==> config.mk <==
export PLATFORM = ihp-sg13g2
export DESIGN_NAME = pc_redirect_unit
export DESIGN_NICKNAME = d
export VERILOG_FILES = /design/src/rtl/pipe_ctrl_pkg.sv /design/src/rtl/pc_redirect_unit_sat_counter.sv /design/src/rtl/pc_redirect_unit.sv
export SDC_FILE = /design/constraint.sdc
export NUM_CORES = 1
export LEC_CHECK = 0
export ABC_AREA = 1
export BUFFER_PORTS_ARGS = -buffer_cell sg13g2_buf_4
export CAP_MARGIN = 20
export CORE_MARGIN = 20
export CORE_UTILIZATION = 45
export CTS_BUF_LIST = sg13g2_buf_16
export DETAILED_ROUTE_END_ITERATION = 12
export PLACE_DENSITY = 0.69
export SYNTH_ARGS = -nofsm -noshare
export SYNTH_HDL_FRONTEND = slang
export SYNTH_SLANG_ARGS = --single-unit
==> constraint.sdc <==
create_clock -name clk -period 1.9 [get_ports clk]
set_input_delay 0.19 -clock clk [delete_from_list [all_inputs] [get_ports clk]]
set_output_delay 0.19 -clock clk [all_outputs]
set_load 0.01 [all_outputs]
==> src/rtl/pipe_ctrl_pkg.sv <==
// Shared pipeline-control definitions.
// Used by the PC redirect unit and by the condition handler, which shares
// the branch and jump opcode constants.
package pipe_ctrl_pkg;

    // Redirect state machine states.
    typedef enum logic [1:0] {
        RUN   = 2'd0,
        PEND  = 2'd1,
        FLUSH = 2'd2
    } redir_state_t;

    localparam logic [31:0] RESET_PC_DEF = 32'h0000_0000;
    localparam int          INSN_BYTES   = 4;

    // RV32 major opcodes for control-transfer instructions.
    localparam logic [6:0] OP_BRANCH = 7'b110_0011;
    localparam logic [6:0] OP_JAL    = 7'b110_1111;
    localparam logic [6:0] OP_JALR   = 7'b110_0111;

endpackage

==> src/rtl/pc_redirect_unit_sat_counter.sv <==
// sat_counter: up-counter that sticks at all-ones instead of wrapping.
// Ports:
//   clk, rst_n : clock, async active-low reset (count clears to 0)
//   inc        : count up by one this cycle
//   count      : current value
//   sat        : count is at all-ones
module sat_counter #(
    parameter int W = 16
) (
    input  logic         clk,
    input  logic         rst_n,
    input  logic         inc,
    output logic [W-1:0] count,
    output logic         sat
);

    assign sat = &count;

    always_ff @(posedge clk or negedge rst_n) begin
        if (!rst_n)          count <= '0;
        else if (inc && !sat) count <= count + W'(1);
    end

endmodule

==> src/rtl/pc_redirect_unit.sv <==
// pc_redirect_unit: owns the fetch PC and turns taken branches and jumps
// from EX into PC redirects plus a fixed-length IF/ID and ID/EX flush.
// A redirect that arrives while the hazard unit stalls is parked in
// pend_pc and applied on the first unstalled cycle.
// Ports:
//   clk, rst_n                 : clock, async active-low reset
//   stall                      : hazard freeze of PC and IF/ID
//   branch_valid/conditional_s : taken conditional branch when both high
//   branch_target              : EX-computed branch target
//   jump_valid/jump_target     : JAL/JALR request and target (wins over branch)
//   pc_out                     : current fetch PC
//   flush_ifid/flush_idex      : squash strobes, high for FLUSH_CYCLES cycles
//   redirect_busy              : redirect pending or flush in progress
//   misalign_err               : accepted target had nonzero bits[1:0]
//   taken_count                : saturating count of applied redirects
module pc_redirect_unit
    import pipe_ctrl_pkg::*;
#(
    parameter int              PC_W         = 32,
    parameter logic [PC_W-1:0] RESET_PC     = PC_W'(RESET_PC_DEF),
    parameter int              FLUSH_CYCLES = 2,
    parameter int              CNT_W        = 16
) (
    input  logic             clk,
    input  logic             rst_n,
    input  logic             stall,
    input  logic             branch_valid,
    input  logic             conditional_s,
    input  logic [PC_W-1:0]  branch_target,
    input  logic             jump_valid,
    input  logic [PC_W-1:0]  jump_target,
    output logic [PC_W-1:0]  pc_out,
    output logic             flush_ifid,
    output logic             flush_idex,
    output logic             redirect_busy,
    output logic             misalign_err,
    output logic [CNT_W-1:0] taken_count
);

    localparam int FC_W = 3;  // FLUSH_CYCLES is limited to 1..7

    redir_state_t    state_q, state_d;
    logic [PC_W-1:0] pc_q, pc_d;
    logic [PC_W-1:0] pend_q, pend_d;
    logic [FC_W-1:0] cnt_q, cnt_d;
    logic            req, apply, cnt_sat;
    logic [PC_W-1:0] tgt_raw, tgt_al, pc_inc;

    assign req     = (branch_valid & conditional_s) | jump_valid;
    assign tgt_raw = jump_valid ? jump_target : branch_target;
    assign tgt_al  = {tgt_raw[PC_W-1:2], 2'b00};
    assign pc_inc  = pc_q + PC_W'(INSN_BYTES);

    // State register
    always_ff @(posedge clk or negedge rst_n) begin
        if (!rst_n) state_q <= RUN;
        else        state_q <= state_d;
    end

    // Next-state and datapath next values
    always_comb begin
        state_d = state_q;
        pc_d    = pc_q;
        pend_d  = pend_q;
        cnt_d   = cnt_q;
        apply   = 1'b0;
        unique case (state_q)
            RUN: begin
                if (req && !stall) begin
                    pc_d    = tgt_al;
                    cnt_d   = FC_W'(FLUSH_CYCLES - 1);
                    apply   = 1'b1;
                    state_d = FLUSH;
                end else if (req) begin
                    pend_d  = tgt_al;
                    state_d = PEND;
                end else if (!stall) begin
                    pc_d = pc_inc;
                end
            end
            // Younger requests are ignored here: the parked one is older.
            PEND: begin
                if (!stall) begin
                    pc_d    = pend_q;
                    cnt_d   = FC_W'(FLUSH_CYCLES - 1);
                    apply   = 1'b1;
                    state_d = FLUSH;
                end
            end
            // Requests here come from squashed instructions. Stall only
            // freezes the PC; the flush length is fixed.
            FLUSH: begin
                if (!stall) pc_d = pc_inc;
                if (cnt_q == '0) state_d = RUN;
                else             cnt_d   = cnt_q - FC_W'(1);
            end
            default: state_d = RUN;
        endcase
    end

    // Outputs
    always_comb begin
        flush_ifid    = (state_q == FLUSH);
        flush_idex    = (state_q == FLUSH);
        redirect_busy = (state_q != RUN);
        // Only RUN accepts a target; gate with reset so it reads 0 in reset.
        misalign_err  = rst_n && (state_q == RUN) && req && (tgt_raw[1:0] != 2'b00);
    end

    always_ff @(posedge clk or negedge rst_n) begin
        if (!rst_n) begin
            pc_q   <= RESET_PC;
            pend_q <= '0;
            cnt_q  <= '0;
        end else begin
            pc_q   <= pc_d;
            pend_q <= pend_d;
            cnt_q  <= cnt_d;
        end
    end

    assign pc_out = pc_q;

    sat_counter #(.W(CNT_W)) u_taken_cnt (
        .clk   (clk),
        .rst_n (rst_n),
        .inc   (apply),
        .count (taken_count),
        .sat   (cnt_sat)
    );

    logic unused_ok;
    assign unused_ok = cnt_sat;

endmodule

==> results of run 1 <==
-- metal layers --
| metal | routed length [um] | up-vias | GRT usage | share of wire |
|---|---|---|---|---|
| Metal1 | - | 2404 | - | - |
| Metal2 | 10200 | 2081 | 0.200 | 0.50 |
| Metal3 | 9890 | 84 | 0.151 | 0.48 |
| Metal4 | 388 | 0 | 0.000144 | 0.019 |
| Metal5 | 0 | - | 0 | 0 |
-- repair_timing --
item	in CTS	in global routing
setup endpoints to repair	9	14
gates cloned	0	0
setup buffers	1	26
pin swaps	1	4
gates resized for setup	0	13
-- Yosys cell counts --
cell	n	area share
nor2_2	6	0.0076
nor2b_1	2	0.0021
and4_1	1	0.0017
nand2b_1	26	0.028
nand3_1	26	0.028
nand4_1	5	0.0064
inv_1	68	0.043
mux2_1	33	0.070
nor3_2	3	0.0057
nor2_1	57	0.048
buf_1	26	0.022
nor3_1	10	0.011
o21ai_1	40	0.042
nor4_1	5	0.0064
buf_8	2	0.0055
a21oi_1	39	0.041
xnor2_1	13	0.022
nand2_2	3	0.0038
a21o_1	3	0.0044
xor2_1	3	0.0051
buf_16	1	0.0053
nand2_1	63	0.053
nand3b_1	1	0.0015
buf_2	2	0.0021
a221oi_1	17	0.029
dfrbpq_1	81	0.46
tielo	1	0.00085
and3_1	3	0.0044
a22oi_1	29	0.037
-- flip-flops by register name, summed over array words and instances (netlist names) --
register / cells
u_taken_cnt.count: 16
pc_out: 30
pend_q: 30
cnt_q: 3
state_q: 2
-- area by class of cell --
cell class | instances | area [um2]
clock inverter | 15 | 81.6
timing repair buffer | 208 | 2410
multi-input combinational | 388 | 3940
fill | 929 | 6670
clock buffer | 17 | 771
tie | 2 | 14.5
sequential | 81 | 3970
inverter | 68 | 370
-- metrics by stage --
step	setup WS, ps	cells	TNS, ps
floorplan	153	570	0
global placement	48.0	721	0
detailed placement	-75.3	721	-205
CTS	7.70	754	0
global route	-164	779	-1520
finish	-1.77	779	-1.77
-- cells by family (layout without fill, tap and decap cells) --
logic type,after synthesis,in the layout,share of synthesized area
AO/OA/AOI/OAI,128,128,0.154
other,1,2,0.000847
XOR/XNOR,16,16,0.0271
flip-flops,81,81,0.463
buffers and inverters,99,308,0.0782
multiplexers,33,33,0.0699
AND/OR/NAND/NOR,211,211,0.207
-- final timing paths --
check	slack, ps	cells past startpoint	endpoint	start
max in group asynchronous	1000	4	pend_q[6]$_DFFE_PN0P_	rst_n
setup reg to reg	-2	21	u_taken_cnt.count[3]$_DFFE_PN0P_	u_taken_cnt.count[0]$_DFFE_PN0P_
hold / removal	190	1	pend_q[17]$_DFFE_PN0P_	rst_n
min in group clk	250	4	pend_q[24]$_DFFE_PN0P_	branch_target[24]
setup / recovery	-2	21	u_taken_cnt.count[3]$_DFFE_PN0P_	u_taken_cnt.count[0]$_DFFE_PN0P_
hold reg to reg	270	2	cnt_q[2]$_DFFE_PN0P_	cnt_q[2]$_DFFE_PN0P_
-- power by group --
part           switching (mW)  internal [mW]
logic                    1.25           1.12
clock network           0.578           1.31
registers               0.366           3.27
total                    2.20           5.71
==> flow_summary.ini, run 1 <==
[setup_path]
crit_top_cell = buf_1
max_stage_delay_ps = 190
worst-path-buf-inv = 18
startpoint_type = flip-flop
worstSetupPathType = reg -> reg
crit_family = buffers and inverters
crit_path_top_delay_cell = dfrbpq_1
worstPathArrival_ps = 1990
endpoint_kind = flip-flop
worstPathCellList = nand3_1 -> buf_1 -> buf_1 -> buf_1 -> buf_1 -> buf_1 -> buf_1 -> buf_1 -> buf_1 -> buf_1 -> buf_1 -> buf_1 -> buf_1 -> buf_1 -> buf_1 -> buf_1 -> buf_1 -> buf_1 -> buf_1 -> xnor2_1 -> o21ai_1
critical_path_required_ps = 1990
crit_path_max_fanout = 2

[global_route]
track_usage = 0.0867
grt_pass1_wl_um = 31100
grt.overflow.total = 0
antenna_found_initial = 0
grt_max_degree = 17
grt_pass1_vias = 4760

[drt]
routed_wl_um = 20500
drt_iter0_markers = 182
drc = 0
dr.pass1.iters = 5
antenna_left = 0
dr_total_vias = 4569
wl_per_cell_um = 26.3
viasPerCell = 5.87

[floorplanning]
rows = 35
ios = 122
initial_core_util = 0.470
taps = 0
die_w_um = 178
fp.dieArea_um2 = 31700
fp.dieH_um = 178
core_um2 = 18200

[sta]
hold_viol = 0
min_period_ps = 1900
setup_violations = 1
worst_hold_slack_ps = 191
period_share = 1.00
fin_ws_ps = -1.77
rsz0062_at_grt = yes
skew_ps = 18.3
drv_fanout = 1
max_slew_margin = 0.883
max_freq_mhz = 526
slew_viol_final = 0
tightestPinTransition_ps = 294

[finish]
final_cell_mix = buf_4, inv_1, buf_1, dfrbpq_1, nand2_1
n_antenna_cell = 0
drive_gt1_frac = 0.204
nets = 836
fin_area_um2 = 11600
area.growth.synth_to_final_pct = 34.9
fin_util = 0.634
final_common_cell = buf_4

[synth]
ys_ff_latch = 81
netlist_instances = 569
synthesis.area_um2 = 8570
syn-mean-instance-area_um2 = 15.1
yosys_warnings = 1
ys_seq_area_frac = 0.463
synth_cell_type_count = 29

[cts]
cts_buffer_depth = 2
clk_latency_ps = 220
htreeDepth = 4
root_buffer = buf_16
cts-buffers-inserted = 17
numClockSinks = 81
clkTransAtPathRegs_ps = 30
ctsHoldBuffers = 0
cts_tree = done

[power]
p_leak_nw = 504
ir_worst_vdd_uv = 13000
cellPowerDensity_nw_per_um2 = 684
power_mw = 7.91

[placement]
io_buffer_count = 119
dpl_cell_area_um2 = 10500
gp_congestion = 0.576
hpwlAfterDp_um = 16300

[outcome]
status = complete, but fails checks
failed_checks = fanout limit, setup timing

[hold_path]
hp-class = in -> async

[flow_run]
max-cap-violations = 0
Power figures use the tool's default switching activity.
==> inputs of run 2 (changes only) <==
Settings changed: ABC_AREA 1 to unset.
==> run 2 against run 1 <==
Compared with the run above:
- the run ends with fanout limit unresolved
- critical path depth down 14
- maximum frequency up 15%
- sequential share of layout area down 0.16 points
- largest power group unchanged
==> flow_summary.ini, run 2 <==
[synth]
yosys.cell_count.top_type = dfrbpq_1
syn-mean-instance-area_um2 = 16.0
synth.area.top_cells = dfrbpq_1, mux2_1, o21ai_1
ys_ff_latch = 81
netlist_instances = 561
synth_cell_type_count = 35
synth_top_area_frac = 0.443
synth_ff_type = dfrbpq_1
synthesis.area_um2 = 8950
synth_largest_area_cell = dfrbpq_1
ys_seq_area_frac = 0.443
ys_top_cells_by_count = dfrbpq_1, o21ai_1, mux2_1
yosys_warnings = 1

[floorplanning]
ios = 122
initial_core_util = 0.468
fp.dieH_um = 181
taps = 0
die_w_um = 181
fp.dieArea_um2 = 32800
core_um2 = 19100
rows = 36

[global_route]
grt_pass1_wl_um = 33500
grt.overflow.total = 0
track_usage = 0.0881
antenna_found_initial = 0
grt_pass1_vias = 4887
grt_max_degree = 17

[placement]
placed_cells = 702
dpl_cell_area_um2 = 10800
pre_cts_ws_ps = 293
io_buffer_count = 119
hpwlAfterDp_um = 17200
gp_congestion = 0.563

[power]
cellPowerDensity_nw_per_um2 = 685
power_frac_clock = 0.239
comb_power_share = 0.287
switching_share = 0.277
power_mw = 7.96
p_sw_mw = 2.20
ir_worst_vdd_uv = 7380
p_leak_nw = 562
seqPwrFrac = 0.474
intPower_mw = 5.75

[sta]
slew_viol_final = 0
drv_fanout = 1
hold_viol = 0
max_freq_mhz = 605
period_share = 0.870
min_period_ps = 1650
setup_violations = 0
fin_ws_ps = 246
skew_ps = 5.24
finalSetupTns_ps = 0
rsz0062_at_grt = no
tightestPinTransition_ps = 428
max_slew_margin = 0.829
worst_hold_slack_ps = 198

[setup_path]
worstPathArrival_ps = 1740
r2r_start = pc_out[2]$_DFFE_PN0P_
endpoint_kind = flip-flop
worstSetupPathType = reg -> reg
startpoint_type = flip-flop
critical_path_required_ps = 1980
startpoint = pc_out[2]$_DFFE_PN0P_
crit_path_max_fanout = 6

[cts]
cts_tree = done
clkTransAtPathRegs_ps = 30
postCtsResizedCells = 0
ctsHoldBuffers = 0
cts-buffers-inserted = 17
post-cts-setup-buffers = 0
cts_buffer_depth = 2
clk_latency_ps = 210
htreeDepth = 4
root_buffer = buf_16
numClockSinks = 81

[drt]
dr_total_vias = 4665
drc = 0
dr_wl_metal4_um = 538
antenna_left = 0
routed_wl_um = 21300
drt_iter0_markers = 212
viasPerCell = 6.36
drt-metal2-wl_um = 11000
wl_metal3_um = 9700
dr.pass1.iters = 4
routed.top_layer = Metal5
wl_per_cell_um = 29.0

[finish]
nets = 791
seq_area_um2 = 3970
area.growth.synth_to_final_pct = 29.6
final_cell_mix = buf_4, dfrbpq_1, o21ai_1, buf_1, inv_1
fin_area_um2 = 11600
drive_gt1_frac = 0.206
final_common_cell = buf_4
n_antenna_cell = 0
final_cells = 734
fin_util = 0.607
multi_input_area_um2 = 4340
n_fill_cell = 970

[flow_run]
max-cap-violations = 0

[outcome]
failed_checks = fanout limit
status = complete, but fails checks

[hold_path]
hp-class = in -> async
[run 2: changes by cell type in the layout (fill, tap and decap cells not counted), moves of 13 or more]
cell,before,now
and2_1,0,17
nor2_1,57,30
buf_1,82,58
mux2_1,33,46
nand2_1,59,36
inv_1,83,48
nand2b_1,26,12
nor3_1,10,24
o21ai_1,40,62
[run 2: cell families after synthesis]
logic type | Yosys count | share of synthesized area
other cells | 1 | 0.000811
compound gates | 154 | 0.175
mux | 46 | 0.0932
xor+xnor | 12 | 0.0195
simple gates | 188 | 0.197
buf+inv | 79 | 0.0715
flops | 81 | 0.443
[run 2: worst max-delay path: stages (launching register included)]
cell	delay (ps)
dfrbpq_1	250
nand3b_1	270
buf_1	170
nor4_1	190
nand4_1	280
nor3_1	160
a221oi_1	110
o21ai_1	90
[run 2: worst paths after layout]
check	to	slack, ps	cells after the start
hold / removal	pend_q[8]$_DFFE_PN0P_	200	1
max in group asynchronous	pend_q[21]$_DFFE_PN0P_	1190	3
hold reg to reg	pend_q[3]$_DFFE_PN0P_	290	2
min in group clk	pend_q[19]$_DFFE_PN0P_	230	3
setup / recovery	pc_out[29]$_DFFE_PN0P_	250	7
setup reg to reg	pc_out[29]$_DFFE_PN0P_	250	7
[run 2: power by group through the flow]
stage / clock (mW) / combinational [mW] / sequential [mW]
final: 1.90 / 2.28 / 3.77
after global routing: 1.99 / 2.50 / 3.85
after CTS: 1.91 / 2.29 / 3.77
after detailed placement: 0 / 2.28 / 3.78
after global placement: 0 / 2.21 / 3.77
after floorplan: 0 / 1.28 / 3.69
[run 2: layout make-up]
class                   count  area share
tie cells                   2     0.00125
clock buffers              17      0.0664
inverters                  34      0.0161
flip-flops and latches     81       0.342
clock inverters            15     0.00703
multi-input cells         400       0.374
repair buffers            185       0.194
[run 2: routing by layer]
layer   vias up  global-route usage
Metal5        -                   0
Metal4        2                   0
Metal3       99               0.143
Metal2     2162               0.218
Metal1     2402                   -
==> inputs of run 3 (changes only) <==
Settings changed: ABC_AREA set to 1, GPL_TIMING_DRIVEN set to 0.
==> run 3 against run 2 <==
Compared with the run above:
- the run ends with fanout limit, setup timing unresolved
- design area rose by 6.1%
- combinational power rose by 16%
- non-clock buffer count rose by 99
- first-iteration DRC count grew 68%
- power increased by 3.4%
- final cell count is 16% higher
- sequential power is 3% lower
- clock power is essentially flat
- clock skew up 13 ps
- setup slack lost 470 ps
==> flow_summary.ini, run 3 (synthesis gave the netlist of run 1 again) <==
[power]
switching_share = 0.292
comb_power_share = 0.321
p_leak_nw = 475
cellPowerDensity_nw_per_um2 = 668
power_mw = 8.23
power_frac_clock = 0.234
seqPwrFrac = 0.444
intPower_mw = 5.82
p_sw_mw = 2.40
ir_worst_vdd_uv = 22500

[placement]
dpl_cell_area_um2 = 10600
hpwlAfterDp_um = 17800
gp_congestion = 0.570
pre_cts_ws_ps = -539
io_buffer_count = 118

[drt]
dr.pass1.iters = 5
drc = 0
routed_wl_um = 25600
antenna_left = 0
dr_total_vias = 5350
wl_per_cell_um = 29.9
viasPerCell = 6.26
drt_iter0_markers = 357

[setup_path]
worstSetupPathType = reg -> reg
max_stage_delay_ps = 220
endpoint_kind = flip-flop
worstPathArrival_ps = 2210
crit_path_top_delay_cell = dfrbpq_1
critical_path_required_ps = 1990
path_depth = 19
crit_family = simple AND/OR/NAND/NOR gates
crit_top_cell = nor2_2
rr_worst_depth = 19
crit_path_max_fanout = 8
worstPathCellList = inv_1 -> nor2_2 -> nand3_1 -> nor2_2 -> nand2_2 -> nor2_2 -> nand3_1 -> nor2_2 -> nand2_2 -> nor2_2 -> buf_2 -> nand2_2 -> o21ai_1 -> buf_8 -> buf_16 -> buf_16 -> buf_16 -> nand2_1 -> o21ai_1
startpoint_type = flip-flop
worst-path-buf-inv = 6

[floorplanning]
initial_core_util = 0.470
ios = 122
core_um2 = 18200
fp.dieH_um = 178
taps = 0
die_w_um = 178
fp.dieArea_um2 = 31700
rows = 35

[global_route]
track_usage = 0.106
grt_pass1_wl_um = 37200
grt_max_degree = 17
grt.overflow.total = 0
antenna_found_initial = 0
grt_pass1_vias = 5282

[finish]
drive_gt1_frac = 0.202
area.growth.synth_to_final_pct = 43.7
n_antenna_cell = 0
seq_area_um2 = 3980
final_cell_mix = buf_1, buf_4, inv_1, dfrbpq_1, nand2_1
n_fill_cell = 862
fin_area_um2 = 12300
multi_input_area_um2 = 3950
fin_util = 0.676
final_common_cell = buf_1
nets = 912

[hold_path]
hp-class = in -> reg
min_path_cells = 3

[sta]
min_period_ps = 2130
period_share = 1.12
rsz0062_at_grt = yes
hold_viol = 0
finalSetupTns_ps = -2630
fin_ws_ps = -227
drv_fanout = 1
max_freq_mhz = 470
setup_violations = 14
tightestPinTransition_ps = 290
slew_viol_final = 0
skew_ps = 17.8
max_slew_margin = 0.884

[cts]
clk_latency_ps = 220
htreeDepth = 4
cts-buffers-inserted = 17
clkTransAtPathRegs_ps = 30
cts_buffer_depth = 2
numClockSinks = 81
ctsHoldBuffers = 0
root_buffer = buf_16
cts_tree = done

[outcome]
failed_checks = fanout limit, setup timing
status = complete, but fails checks

[flow_run]
max-cap-violations = 0
==> run 3: cell types whose count changed in the layout (fill, tap and decap cells not counted), sizes merged, moves of 8 or more <==
cell	change
mux2	-13
a22oi	+10
nor3	-12
o21ai	-22
inv	+34
and2	-17
nor2	+33
nor4	-9
a21o	-8
nand2b	+14
nand3	+10
buf	+99
nand2	+29
==> run 3: power by group through the flow <==
stage / Sequential (mW) / Clock (mW) / Combinational (mW)
floorplan: 3.61 / 0 / 1.29
global placement: 3.63 / 0 / 2.28
detailed placement: 3.66 / 0 / 2.42
CTS: 3.63 / 1.93 / 2.49
global route: 3.71 / 2.01 / 2.88
finish: 3.65 / 1.93 / 2.64
==> run 3: layout make-up <==
class                           instances  area share
Buffer                                 31      0.0265
Clock buffer                           17      0.0626
Clock inverter                         15     0.00663
Inverter                               68      0.0304
Multi-Input combinational cell        388       0.321
Sequential cell                        81       0.323
Tie cell                                2     0.00118
Timing Repair Buffer                  253       0.229
==> run 3: metal layers <==
layer	up-vias	GRT usage	wire length [um]
Metal4	6	0.0107	1960
Metal3	283	0.169	11400
Metal5	-	0	72
Metal2	2499	0.256	12100
Metal1	2562	-	-
==> run 3: what timing repair did <==
action / in CTS / in global routing
setup buffers: 91 / 39
gates cloned: 0 / 0
setup endpoints to repair: 14 / 27
hold endpoints to repair: 0 / 0
pin swaps: 10 / 21
gates resized for setup: 12 / 19
==> run 3: path summary, 6_finish.rpt <==
path	from	end	slack, ps
hold / removal	branch_target[9]	pend_q[9]$_DFFE_PN0P_	250
min in group asynchronous	rst_n	pc_out[9]$_DFFE_PN0P_	440
hold reg to reg	cnt_q[2]$_DFFE_PN0P_	cnt_q[2]$_DFFE_PN0P_	280
max in group asynchronous	rst_n	pc_out[19]$_DFFE_PN0P_	850
setup / recovery	u_taken_cnt.count[3]$_DFFE_PN0P_	u_taken_cnt.count[10]$_DFFE_PN0P_	-230
setup reg to reg	u_taken_cnt.count[3]$_DFFE_PN0P_	u_taken_cnt.count[10]$_DFFE_PN0P_	-230
==> run 3: per-stage QoR <==
stage / hold slack, ps / instances
after floorplan: 249 / 570
after detailed placement: 276 / 727
after CTS: 227 / 841
after global placement: 259 / 688
final: 246 / 855
after global routing: 256 / 855
==> run 3: worst min-delay path: cells and delay by family <==
family | cells | cell delay (ps)
AO/OA/AOI/OAI | 2 | 170
buffers and inverters | 1 | 60
